[config.mk]
export PLATFORM = asap7
export DESIGN_NAME = shared_dff_bank_arbiter
export DESIGN_NICKNAME = d
export VERILOG_FILES = /design/src/rtl/shared_dff_bank_arbiter.sv
export SDC_FILE = /design/constraint.sdc
export NUM_CORES = 1
export LEC_CHECK = 0
export BUFFER_PORTS_ARGS = -buffer_cell BUFx3_ASAP7_75t_R
export CAP_MARGIN = 20
export CORE_MARGIN = 1.5
export CORE_UTILIZATION = 53
export CORNER = BC
export DETAILED_ROUTE_END_ITERATION = 10
export PLACE_DENSITY = 0.82
export SLEW_MARGIN = 15
export SYNTH_ARGS = -nofsm -noshare
export SYNTH_HDL_FRONTEND = slang
export SYNTH_SLANG_ARGS = --single-unit
[constraint.sdc]
# times in ps, capacitances in fF
create_clock -name clock -period 360 [get_ports clock]
set_clock_uncertainty 15 [all_clocks]
set_input_delay 0 -clock clock [delete_from_list [all_inputs] [get_ports clock]]
set_output_delay 0 -clock clock [all_outputs]
set_load 2 [all_outputs]
[src/rtl/shared_dff_bank_arbiter.sv]
// shared_dff_bank_arbiter: round-robin write arbiter gating the enables of a shared DFF register bank
module shared_dff_bank_arbiter #(
    parameter int NREQ  = 4,
    parameter int WIDTH = 8,
    parameter int DEPTH = 4,
    parameter int AW    = 2
) (
    input  logic                   clock,
    input  logic                   reset,
    input  logic [NREQ-1:0]        req,
    input  logic [NREQ*AW-1:0]     wr_addr,
    input  logic [NREQ*WIDTH-1:0]  wr_data,
    output logic [NREQ-1:0]        gnt,
    output logic [DEPTH*WIDTH-1:0] bank_q,
    output logic [DEPTH-1:0]       valid,
    output logic                   busy
);
    localparam int PW = (NREQ > 1) ? $clog2(NREQ) : 1;

    logic [PW-1:0]    ptr;
    logic [PW-1:0]    ptr_nxt;
    logic [PW-1:0]    win;
    logic [PW-1:0]    idx;
    logic [NREQ-1:0]  elig;
    logic [NREQ-1:0]  pick;
    logic             found;
    logic [AW-1:0]    waddr;
    logic [WIDTH-1:0] wdata;
    logic [DEPTH-1:0] en;

    // the requester acked this cycle sits out, so a stale req cannot win twice in a row
    assign elig    = req & ~gnt;
    assign ptr_nxt = (win == PW'(NREQ - 1)) ? '0 : win + 1'b1;
    assign waddr   = wr_addr[win*AW +: AW];
    assign wdata   = wr_data[win*WIDTH +: WIDTH];

    // circular scan starting at ptr; first eligible requester wins
    always_comb begin
        found = 1'b0;
        win   = '0;
        idx   = '0;
        pick  = '0;
        for (int k = 0; k < NREQ; k++) begin
            idx = PW'((int'(ptr) + k) % NREQ);
            if (!found && elig[idx]) begin
                found     = 1'b1;
                win       = idx;
                pick[idx] = 1'b1;
            end
        end
    end

    // per-register enables; out-of-range addresses decode to no register at all
    always_comb begin
        en = '0;
        for (int j = 0; j < DEPTH; j++)
            en[j] = found && (int'(waddr) == j);
    end

    // enable-gated register bank: only the decoded register loads the winner's data
    always_ff @(posedge clock) begin
        if (!reset) begin
            bank_q <= '0;
            valid  <= '0;
        end else begin
            for (int j = 0; j < DEPTH; j++) begin
                if (en[j]) begin
                    bank_q[j*WIDTH +: WIDTH] <= wdata;
                    valid[j]                 <= 1'b1;
                end
            end
        end
    end

    // registered grant/ack, busy flag and round-robin pointer
    always_ff @(posedge clock) begin
        if (!reset) begin
            gnt  <= '0;
            busy <= 1'b0;
            ptr  <= '0;
        end else begin
            gnt  <= pick;
            busy <= found;
            if (found)
                ptr <= ptr_nxt;
        end
    end
endmodule

==> flow_metrics.env, run 1 <==
export IMPL_syn_inst=308
export IMPL_hold_buffers=12
export IMPL_area_growth_pct=24.7
export IMPL_slew_viol_final=0
export IMPL_root_buffer="BUFx2"
export IMPL_reg2reg_from="gnt[0]"
export IMPL_tns_ps=0
export IMPL_powerDensity_nw_per_um2=23800
export IMPL_netlist_area_um2=37.6
export IMPL_wire_per_inst_um=1.84
export IMPL_ctsResizeCount=0
export IMPL_avgViaCountPerCell=6.69
export IMPL_hpwlAfterDp_um=643
export IMPL_rrSetupSlack_ps=59
export IMPL_endpoint_kind="flip-flop"
export IMPL_use_m4_pct=4.06
export IMPL_clock_sinks=43
export IMPL_syn_num_nets=354
export IMPL_cp_start_kind="flip-flop"
export IMPL_grt_usage_pct=7.59
export IMPL_fin_crit_sh_pct=83.7
export IMPL_grt_max_degree=45
export IMPL_vias=3035
export IMPL_status="finished clean"
export IMPL_grt_overflow_total=0
export IMPL_port_buffer_count=86
export IMPL_cts_setup_buffers=0
export IMPL_m3_length_um=370
export IMPL_cp_max_fo=18
export IMPL_rows=30
export IMPL_whs_ps=2.78
export IMPL_drt_iter0_drc=102
export IMPL_layout_common_cells="88 x BUFx3, 57 x OA211x2, 47 x INVx1"
export IMPL_rsz0062_at_grt="false"
export IMPL_use_m3_pct=13.6
export IMPL_fill_cells=369
export IMPL_r2r_cells=8
export IMPL_slew_headroom_pct=70.6
export IMPL_finalPower_mw=1.11
export IMPL_hold_end="gnt[0]"
export IMPL_drc=0
export IMPL_r2r_end="bank_q[24]"
export IMPL_hold_path_class="in -> reg"
export IMPL_design_core_area_um2=67.8
export IMPL_p_leak_nw=31.1
export IMPL_first_pass_iters=4
export IMPL_finalSetupViolCount=0
export IMPL_die_w_um=11.4
export IMPL_htreeDepth=2
export IMPL_postRouteAntennaNets=0
export IMPL_clock_latency_ps=42
export IMPL_postLayoutCoreUtil_pct=69.1
export IMPL_gp_congestion=0.527
export IMPL_min_from="req[0]"
export IMPL_fin_nets=439
export IMPL_start_util_pct=55.4
export IMPL_maxCapViolations=0
export IMPL_routed_wl_m4_um=124
export IMPL_use_m2_pct=17.3
export IMPL_fin_ws_ps=58.7
export IMPL_clockBufferDepth=2
export IMPL_timing_fmax_mhz=3320
export IMPL_synth_area_top_cells="DFFHQNx1 33%, OA211x2 18%, AND2x2 7.9%"
export IMPL_worstMarginPinSlew_ps=94.0
export IMPL_crit_required_ps=386
export IMPL_die_y_um=11.4
export IMPL_io_pins=87
export IMPL_crit_arrival_ps=328
export IMPL_min_period_ps=301
export IMPL_wl_um=835
export IMPL_num_antenna_cells=0
export IMPL_ys_seq_elements=43
export IMPL_synth_area_per_cell_um2=0.122
export IMPL_place_ws_ps=61.2
export IMPL_min_path_cells=6
export IMPL_crit_type="reg -> reg"
export IMPL_hold_viol_final=0
export IMPL_seq_area_frac_synth_pct=33.4
export IMPL_final_common_cell="BUFx3"
export IMPL_cts_tree="built"
export IMPL_grt_busiest_layer="M2"
export IMPL_wl_m2_um=310
export IMPL_drive_gt1_share_pct=57.6
export IMPL_synth_top_cell_area_share_pct=33.4
export IMPL_ys_warn_count=1
export IMPL_ir_drop_uv=6630
export IMPL_grt_pass1_wl_um=1340
export IMPL_synth_distinct_cells=28
export IMPL_dieArea_um2=130
export IMPL_cts_inserted_buffers=5
export IMPL_first_global_vias=2769
export IMPL_synth_top_cell_by_area="DFFHQNx1"
export IMPL_path_clk_slew_ps=32
-- per-stage QoR --
step,area (um2),instances
final,46.8,454
after global placement,45.2,434
after global routing,46.8,454
after CTS,46.8,454
after floorplan,37.6,308
after detailed placement,45.2,434
-- Yosys cell counts --
master,n
AO211x2,9
AND2x2,34
BUFx2,14
XNOR2x2,1
OA211x2,57
NAND3x1,1
INVx2,1
AND4x2,1
AO32x1,1
DFFHQNx1,43
AND3x1,9
AO22x1,1
AND4x1,3
BUFx6f,2
AOI22x1,1
OR3x1,4
INVx1,47
OA21x2,5
NOR2x1,1
AND3x2,1
BUFx3,6
OR4x2,1
OAI21x1,5
NAND2x1,9
AOI211x1,1
AO21x2,9
AOI21x1,7
AO21x1,34
-- where the power goes --
part	internal, mW	leakage [nW]	switching (mW)	total [mW]
sequential	0.317	7.00	0.0344	0.351
combinational	0.320	23.5	0.334	0.654
clock	0.0421	0.576	0.0648	0.107
total	0.679	31.1	0.433	1.11
-- worst max path at each step --
stage,to,slack [ps],depth (start not counted),startpoint
2_1_floorplan,bank_q[16],101,9,gnt[0]
3_3_place_gp,bank_q[24],64,8,gnt[0]
3_5_place_dp,bank_q[25],61,8,gnt[0]
4_1_cts,bank_q[25],62,8,gnt[0]
5_1_grt,bank_q[25],50,8,gnt[0]
6_report,bank_q[24],59,8,gnt[0]
-- critical path, stage by stage, from the launching register on --
cell and delay (ps):
DFFHQNx1 54, AO32x1 29, AOI21x1 34, OAI21x1 35, BUFx3 34, AO211x2 20, OA211x2 29, OA211x2 30
AO21x2 18
-- cell families after synthesis --
logic type	Yosys count	synth area share, %
xor+xnor	1	0.427
simple gates	64	15.4
compound gates	130	40.3
flops	43	33.4
buf+inv	70	10.5
-- flip-flops by register name, indices dropped and copies added (netlist names) --
register and cells:
valid 4, ptr 2, busy 1, bank_q 32
gnt 4
-- per-layer routing --
| layer | vias up | share of wire [%] |
|---|---|---|
| M7 | - | 0 |
| M6 | 0 | 0 |
| M5 | 0 | 3.5 |
| M4 | 37 | 15 |
| M3 | 215 | 44 |
| M2 | 1534 | 37 |
| M1 | 1249 | - |
-- final cells by class --
class | instances | area (um2) | share of cell area (%)
multi-input cells | 195 | 21.1 | 45.0
flip-flops and latches | 43 | 12.5 | 26.8
repair buffers | 100 | 8.57 | 18.3
clock inverters | 2 | 0.175 | 0.374
inverters | 48 | 2.11 | 4.52
well taps | 60 | 1.75 | 3.74
clock buffers | 6 | 0.598 | 1.28
Note: power is estimated with default switching activity, not from simulation.
==> inputs of run 2 (changes only) <==
--- a/config.mk
+++ b/config.mk
@@ -8,10 +8,10 @@
 export BUFFER_PORTS_ARGS = -buffer_cell BUFx3_ASAP7_75t_R
 export CAP_MARGIN = 20
 export CORE_MARGIN = 1.5
-export CORE_UTILIZATION = 53
+export CORE_UTILIZATION = 48
 export CORNER = BC
 export DETAILED_ROUTE_END_ITERATION = 10
-export PLACE_DENSITY = 0.82
+export PLACE_DENSITY = 0.78
 export SLEW_MARGIN = 15
 export SYNTH_ARGS = -nofsm -noshare
 export SYNTH_HDL_FRONTEND = slang
==> constraint.sdc (replaced) <==
# times in ps, capacitances in fF
create_clock -name clock -period 250 [get_ports clock]
set_clock_uncertainty 15 [all_clocks]
set_input_delay 0 -clock clock [delete_from_list [all_inputs] [get_ports clock]]
set_output_delay 0 -clock clock [all_outputs]
set_load 2 [all_outputs]
==> flow_metrics.env, run 2 (synthesis gave the netlist of run 1 again) <==
export IMPL_final_common_cell="BUFx3"
export IMPL_seq_area_um2=12.5
export IMPL_top_regs="bank_q: 32 flops, gnt: 4 flops, valid: 4 flops"
export IMPL_clock_latency_ps=43
export IMPL_crit_arrival_ps=274
export IMPL_design_core_area_um2=76.0
export IMPL_largest_register="bank_q"
export IMPL_grt_overflow_total=0
export IMPL_avgViaCountPerCell=6.73
export IMPL_slew_viol_final=0
export IMPL_root_buffer="BUFx2"
export IMPL_hold_path_class="in -> reg"
export IMPL_grt_pass1_wl_um=1510
export IMPL_rows=32
export IMPL_io_pins=87
export IMPL_endpoint_kind="flip-flop"
export IMPL_hold_viol_final=0
export IMPL_gp_congestion=0.565
export IMPL_wl_um=967
export IMPL_drt_iter0_drc=98
export IMPL_fin_crit_sh_pct=102
export IMPL_vias=3372
export IMPL_drive_gt1_share_pct=62.2
export IMPL_multi_input_area_um2=22.0
export IMPL_cp_start_kind="flip-flop"
export IMPL_cts_tree="built"
export IMPL_area_growth_pct=39.2
export IMPL_min_period_ps=255
export IMPL_cts_inserted_buffers=5
export IMPL_postRouteAntennaNets=0
export IMPL_first_global_vias=3202
export IMPL_grt_usage_pct=8.30
export IMPL_worstMarginPinSlew_ps=86.7
export IMPL_start_util_pct=49.4
export IMPL_finalSetupViolCount=35
export IMPL_crit_required_ps=269
export IMPL_first_pass_iters=4
export IMPL_slew_headroom_pct=72.9
export IMPL_cp_max_fo=5
export IMPL_path_clk_slew_ps=34
export IMPL_violations="negative setup slack"
export IMPL_clockBufferDepth=2
export IMPL_tns_ps=-71.9
export IMPL_grt_max_degree=45
export IMPL_clock_sinks=43
export IMPL_wire_per_inst_um=1.93
export IMPL_rsz0062_at_grt="true"
export IMPL_num_antenna_cells=0
export IMPL_htreeDepth=2
export IMPL_fin_nets=482
export IMPL_dieArea_um2=140
export IMPL_port_buffer_count=86
export IMPL_die_w_um=11.8
export IMPL_drc=0
export IMPL_maxCapViolations=0
export IMPL_largest_reg_flops=32
export IMPL_timing_fmax_mhz=3920
export IMPL_fill_cells=399
export IMPL_ir_drop_uv=11100
export IMPL_place_ws_ps=-13.5
export IMPL_layout_common_cells="106 x BUFx3, 57 x OA211x2, 47 x INVx1"
export IMPL_status="complete, but fails checks"
export IMPL_fin_ws_ps=-5.23
export IMPL_die_y_um=11.8
export IMPL_hpwlAfterDp_um=676
export IMPL_powerDensity_nw_per_um2=36000
export IMPL_crit_type="reg -> reg"
export IMPL_whs_ps=3.50
export IMPL_p_leak_nw=36.6
[run 2: cell types whose count changed in the layout (fill, tap and decap cells not counted), moves of 2 or more]
cell	before	now
BUFx2	17	23
BUFx24	0	2
AND4x2	1	5
BUFx6f	0	12
BUFx3	88	106
OAI21x1	5	7
[run 2: repair_timing]
action                                 in CTS  in global routing
setup endpoints to repair                  34                 35
pin swaps                                   5                 22
gates cloned                                5                  2
endpoints found under the hold margin      43                  0
gates resized for setup                    12                 11
hold buffers                               18                  0
setup buffers                               5                  4
[run 2: layout make-up]
cell class	count	share of cell area, %
Multi-Input combinational cell	201	42.0
Tap cell	64	3.57
Timing Repair Buffer	137	23.8
Clock buffer	7	2.37
Inverter	48	4.04
Clock inverter	1	0.223
Sequential cell	43	24.0
[run 2: per-layer routing]
metal	GRT usage (%)	up-vias	wire, um
M2	17.2	1685	325
M7	0	-	0
M4	4.86	62	146
M3	15.9	272	444
M5	2.80	2	50
M1	-	1351	-
M6	0	0	0
[run 2: worst max-delay path: stages, from the launching register on]
cell      delay, ps
DFFHQNx1         47
BUFx3            19
BUFx6f           13
AO21x2           21
OAI21x1          21
BUFx3            19
OR3x1            19
AND4x2           37
OA211x2          23
AO21x1           11
[run 2: power by group]
| group | internal (mW) | switching [mW] | total [mW] |
|---|---|---|---|
| clock | 0.138 | 0.0993 | 0.237 |
| combinational | 0.597 | 0.553 | 1.15 |
| sequential | 0.456 | 0.0421 | 0.498 |
[run 2: stage by stage]
stage	instances	cell area [um2]	util [%]	power [mW]
2_1_floorplan	308	37.8	-	1.28
3_3_place_gp	460	47.4	62.4	1.53
3_5_place_dp	460	47.4	62.4	1.54
4_1_cts	496	51.5	67.7	1.84
5_1_grt	501	52.3	68.8	1.94
6_report	501	52.3	68.8	1.89
[run 2: path summary, 6_finish.rpt]
path / cells after the start / slack, ps / endpoint / start
setup / recovery: 9 / -5 / bank_q[17] / gnt[3]
hold / removal: 6 / 3 / gnt[0] / req[0]
setup reg to reg: 9 / -5 / bank_q[17] / gnt[3]
hold reg to reg: 1 / 23 / valid[0] / valid[0]
==> inputs of run 3 (changes only) <==
--- a/config.mk
+++ b/config.mk
@@ -12,6 +12,7 @@
 export CORNER = BC
 export DETAILED_ROUTE_END_ITERATION = 10
 export PLACE_DENSITY = 0.78
+export RECOVER_POWER = 100
 export SLEW_MARGIN = 15
 export SYNTH_ARGS = -nofsm -noshare
 export SYNTH_HDL_FRONTEND = slang
==> flow_metrics.env, run 3 (synthesis gave the netlist of run 1 again) <==
export IMPL_die_y_um=11.8
export IMPL_dieArea_um2=140
export IMPL_p_leak_nw=35.5
export IMPL_p_sw_uw=691
export IMPL_start_util_pct=49.4
export IMPL_vias=3411
export IMPL_postLayoutCoreUtil_pct=68.0
export IMPL_drive_gt1_share_pct=62.2
export IMPL_p_int_mw=1.16
export IMPL_postRouteAntennaNets=0
export IMPL_area_growth_pct=37.8
export IMPL_status="complete, but fails checks"
export IMPL_slew_headroom_pct=75.1
export IMPL_hpwlAfterDp_um=676
export IMPL_reg2reg_from="gnt[3]"
export IMPL_maxCapViolations=0
export IMPL_crit_required_ps=269
export IMPL_p_clk_share_pct=12.8
export IMPL_grt_usage_pct=8.30
export IMPL_cp_startpoint="gnt[3]"
export IMPL_grt_max_degree=45
export IMPL_ir_drop_uv=11000
export IMPL_grt_overflow_total=0
export IMPL_cts_tree="built"
export IMPL_num_antenna_cells=0
export IMPL_fin_crit_sh_pct=102
export IMPL_finalPower_mw=1.85
export IMPL_wl_um=974
export IMPL_top_regs="bank_q: 32 flops, gnt: 4 flops, valid: 4 flops"
export IMPL_largest_reg_flops=32
export IMPL_timing_fmax_mhz=3930
export IMPL_finalSetupViolCount=34
export IMPL_path_clk_slew_ps=33
export IMPL_worstMarginPinSlew_ps=79.6
export IMPL_clock_sinks=43
export IMPL_r2r_end="bank_q[17]"
export IMPL_root_buffer="BUFx2"
export IMPL_crit_end="bank_q[17]"
export IMPL_fin_nets=482
export IMPL_path_cells="BUFx3, BUFx6f, AO21x2, OAI21x1, BUFx3, OR3x1, AND4x2, OA211x2, AO21x1"
export IMPL_hold_viol_final=0
export IMPL_cp_max_fo=5
export IMPL_rows=32
export IMPL_p_comb_share_pct=60.2
export IMPL_rsz0062_at_grt="true"
export IMPL_wire_per_inst_um=1.94
export IMPL_fin_ws_ps=-4.40
export IMPL_grt_pass1_wl_um=1510
export IMPL_slew_viol_final=0
export IMPL_clock_latency_ps=42
export IMPL_io_pins=87
export IMPL_critPathSlowestCell="DFFHQNx1"
export IMPL_gp_congestion=0.565
export IMPL_violations="negative setup slack"
export IMPL_largest_register="bank_q"
export IMPL_swShare_pct=37.4
export IMPL_design_core_area_um2=76.0
export IMPL_port_buffer_count=86
export IMPL_endpoint_kind="flip-flop"
export IMPL_r2r_cells=9
export IMPL_cpMostUsedCell="BUFx3"
export IMPL_first_pass_iters=4
export IMPL_crit_arrival_ps=274
export IMPL_crit_type="reg -> reg"
export IMPL_final_common_cell="BUFx3"
export IMPL_cp_start_kind="flip-flop"
export IMPL_max_stage_delay_ps=47
export IMPL_avgViaCountPerCell=6.81
export IMPL_drc=0
export IMPL_die_w_um=11.8
export IMPL_hold_path_class="in -> reg"
export IMPL_drt_iter0_drc=97
export IMPL_powerDensity_nw_per_um2=35700
export IMPL_fill_cells=401
export IMPL_layout_common_cells="68 x BUFx3, 61 x BUFx2, 57 x OA211x2"
export IMPL_rrSetupSlack_ps=-4
export IMPL_first_global_vias=3202
export IMPL_clockBufferDepth=2
export IMPL_cts_inserted_buffers=5
export IMPL_min_period_ps=254
export IMPL_p_seq_share_pct=26.9
export IMPL_htreeDepth=2
## run 3: changes by cell type in the layout (fill, tap and decap cells not counted)
cell   previous run  this run
BUFx2            23        61
BUFx3           106        68
## run 3: worst min path at each step
stage | end | from | cells after the start
finish | gnt[0] | req[0] | 6
global route | gnt[0] | req[0] | 6
CTS | gnt[0] | req[0] | 6
detailed placement | gnt[0] | req[0] | 2
global placement | gnt[0] | req[0] | 2
floorplan | gnt[0] | req[0] | 1
## run 3: worst max-delay path, delay by kind of cell (launching register included)
kind                   cells  cell delay, ps
AO/OA/AOI/OAI              4              76
AND/OR/NAND/NOR            2              55
buffers and inverters      3              51
flip-flops                 1              47
## run 3: power groups by stage
stage | combinational (mW) | sequential [mW] | clock, mW
6_report | 1.11 | 0.498 | 0.237
3_3_place_gp | 1.02 | 0.511 | 0
5_1_grt | 1.16 | 0.503 | 0.243
3_5_place_dp | 1.03 | 0.512 | 0
2_1_floorplan | 0.776 | 0.508 | 0
4_1_cts | 1.11 | 0.498 | 0.236
## run 3: cell type report
type | instances | area (um2) | area share (%)
tap | 64 | 1.87 | 3.61
multi-input combinational | 201 | 22.0 | 42.5
inverter | 48 | 2.11 | 4.09
timing repair buffer | 137 | 11.9 | 23.0
clock buffer | 7 | 1.24 | 2.40
clock inverter | 1 | 0.117 | 0.225
sequential | 43 | 12.5 | 24.2
## run 3: metrics by stage
| step | cell area [um2] | TNS, ps | worst slack [ps] | instances | hold WS [ps] |
|---|---|---|---|---|---|
| 2_1_floorplan | 37.8 | -136 | -6.99 | 308 | -14.9 |
| 3_3_place_gp | 47.4 | -272 | -9.42 | 460 | 0.960 |
| 3_5_place_dp | 47.4 | -349 | -13.5 | 460 | 0.832 |
| 4_1_cts | 51.5 | -1.92 | -0.579 | 496 | 0.371 |
| 5_1_grt | 51.7 | -204 | -7.21 | 501 | 5.78 |
| 6_report | 51.7 | -52.2 | -4.40 | 501 | 4.47 |
## run 3: layer usage
metal / global-route usage (%) / wire, um
M3: 15.9 / 449
M2: 17.2 / 327
M5: 2.80 / 49
M7: 0 / 0
M6: 0 / 0
M4: 4.86 / 148
## run 3: what timing repair did
action / 4_1_cts / 5_1_grt
setup endpoints to repair: 34 / 35
hold buffers: 18 / 0
gates cloned: 5 / 2
gates resized for setup: 12 / 11
setup buffers: 5 / 4
pin swaps: 5 / 22
hold endpoints to repair: 43 / 0
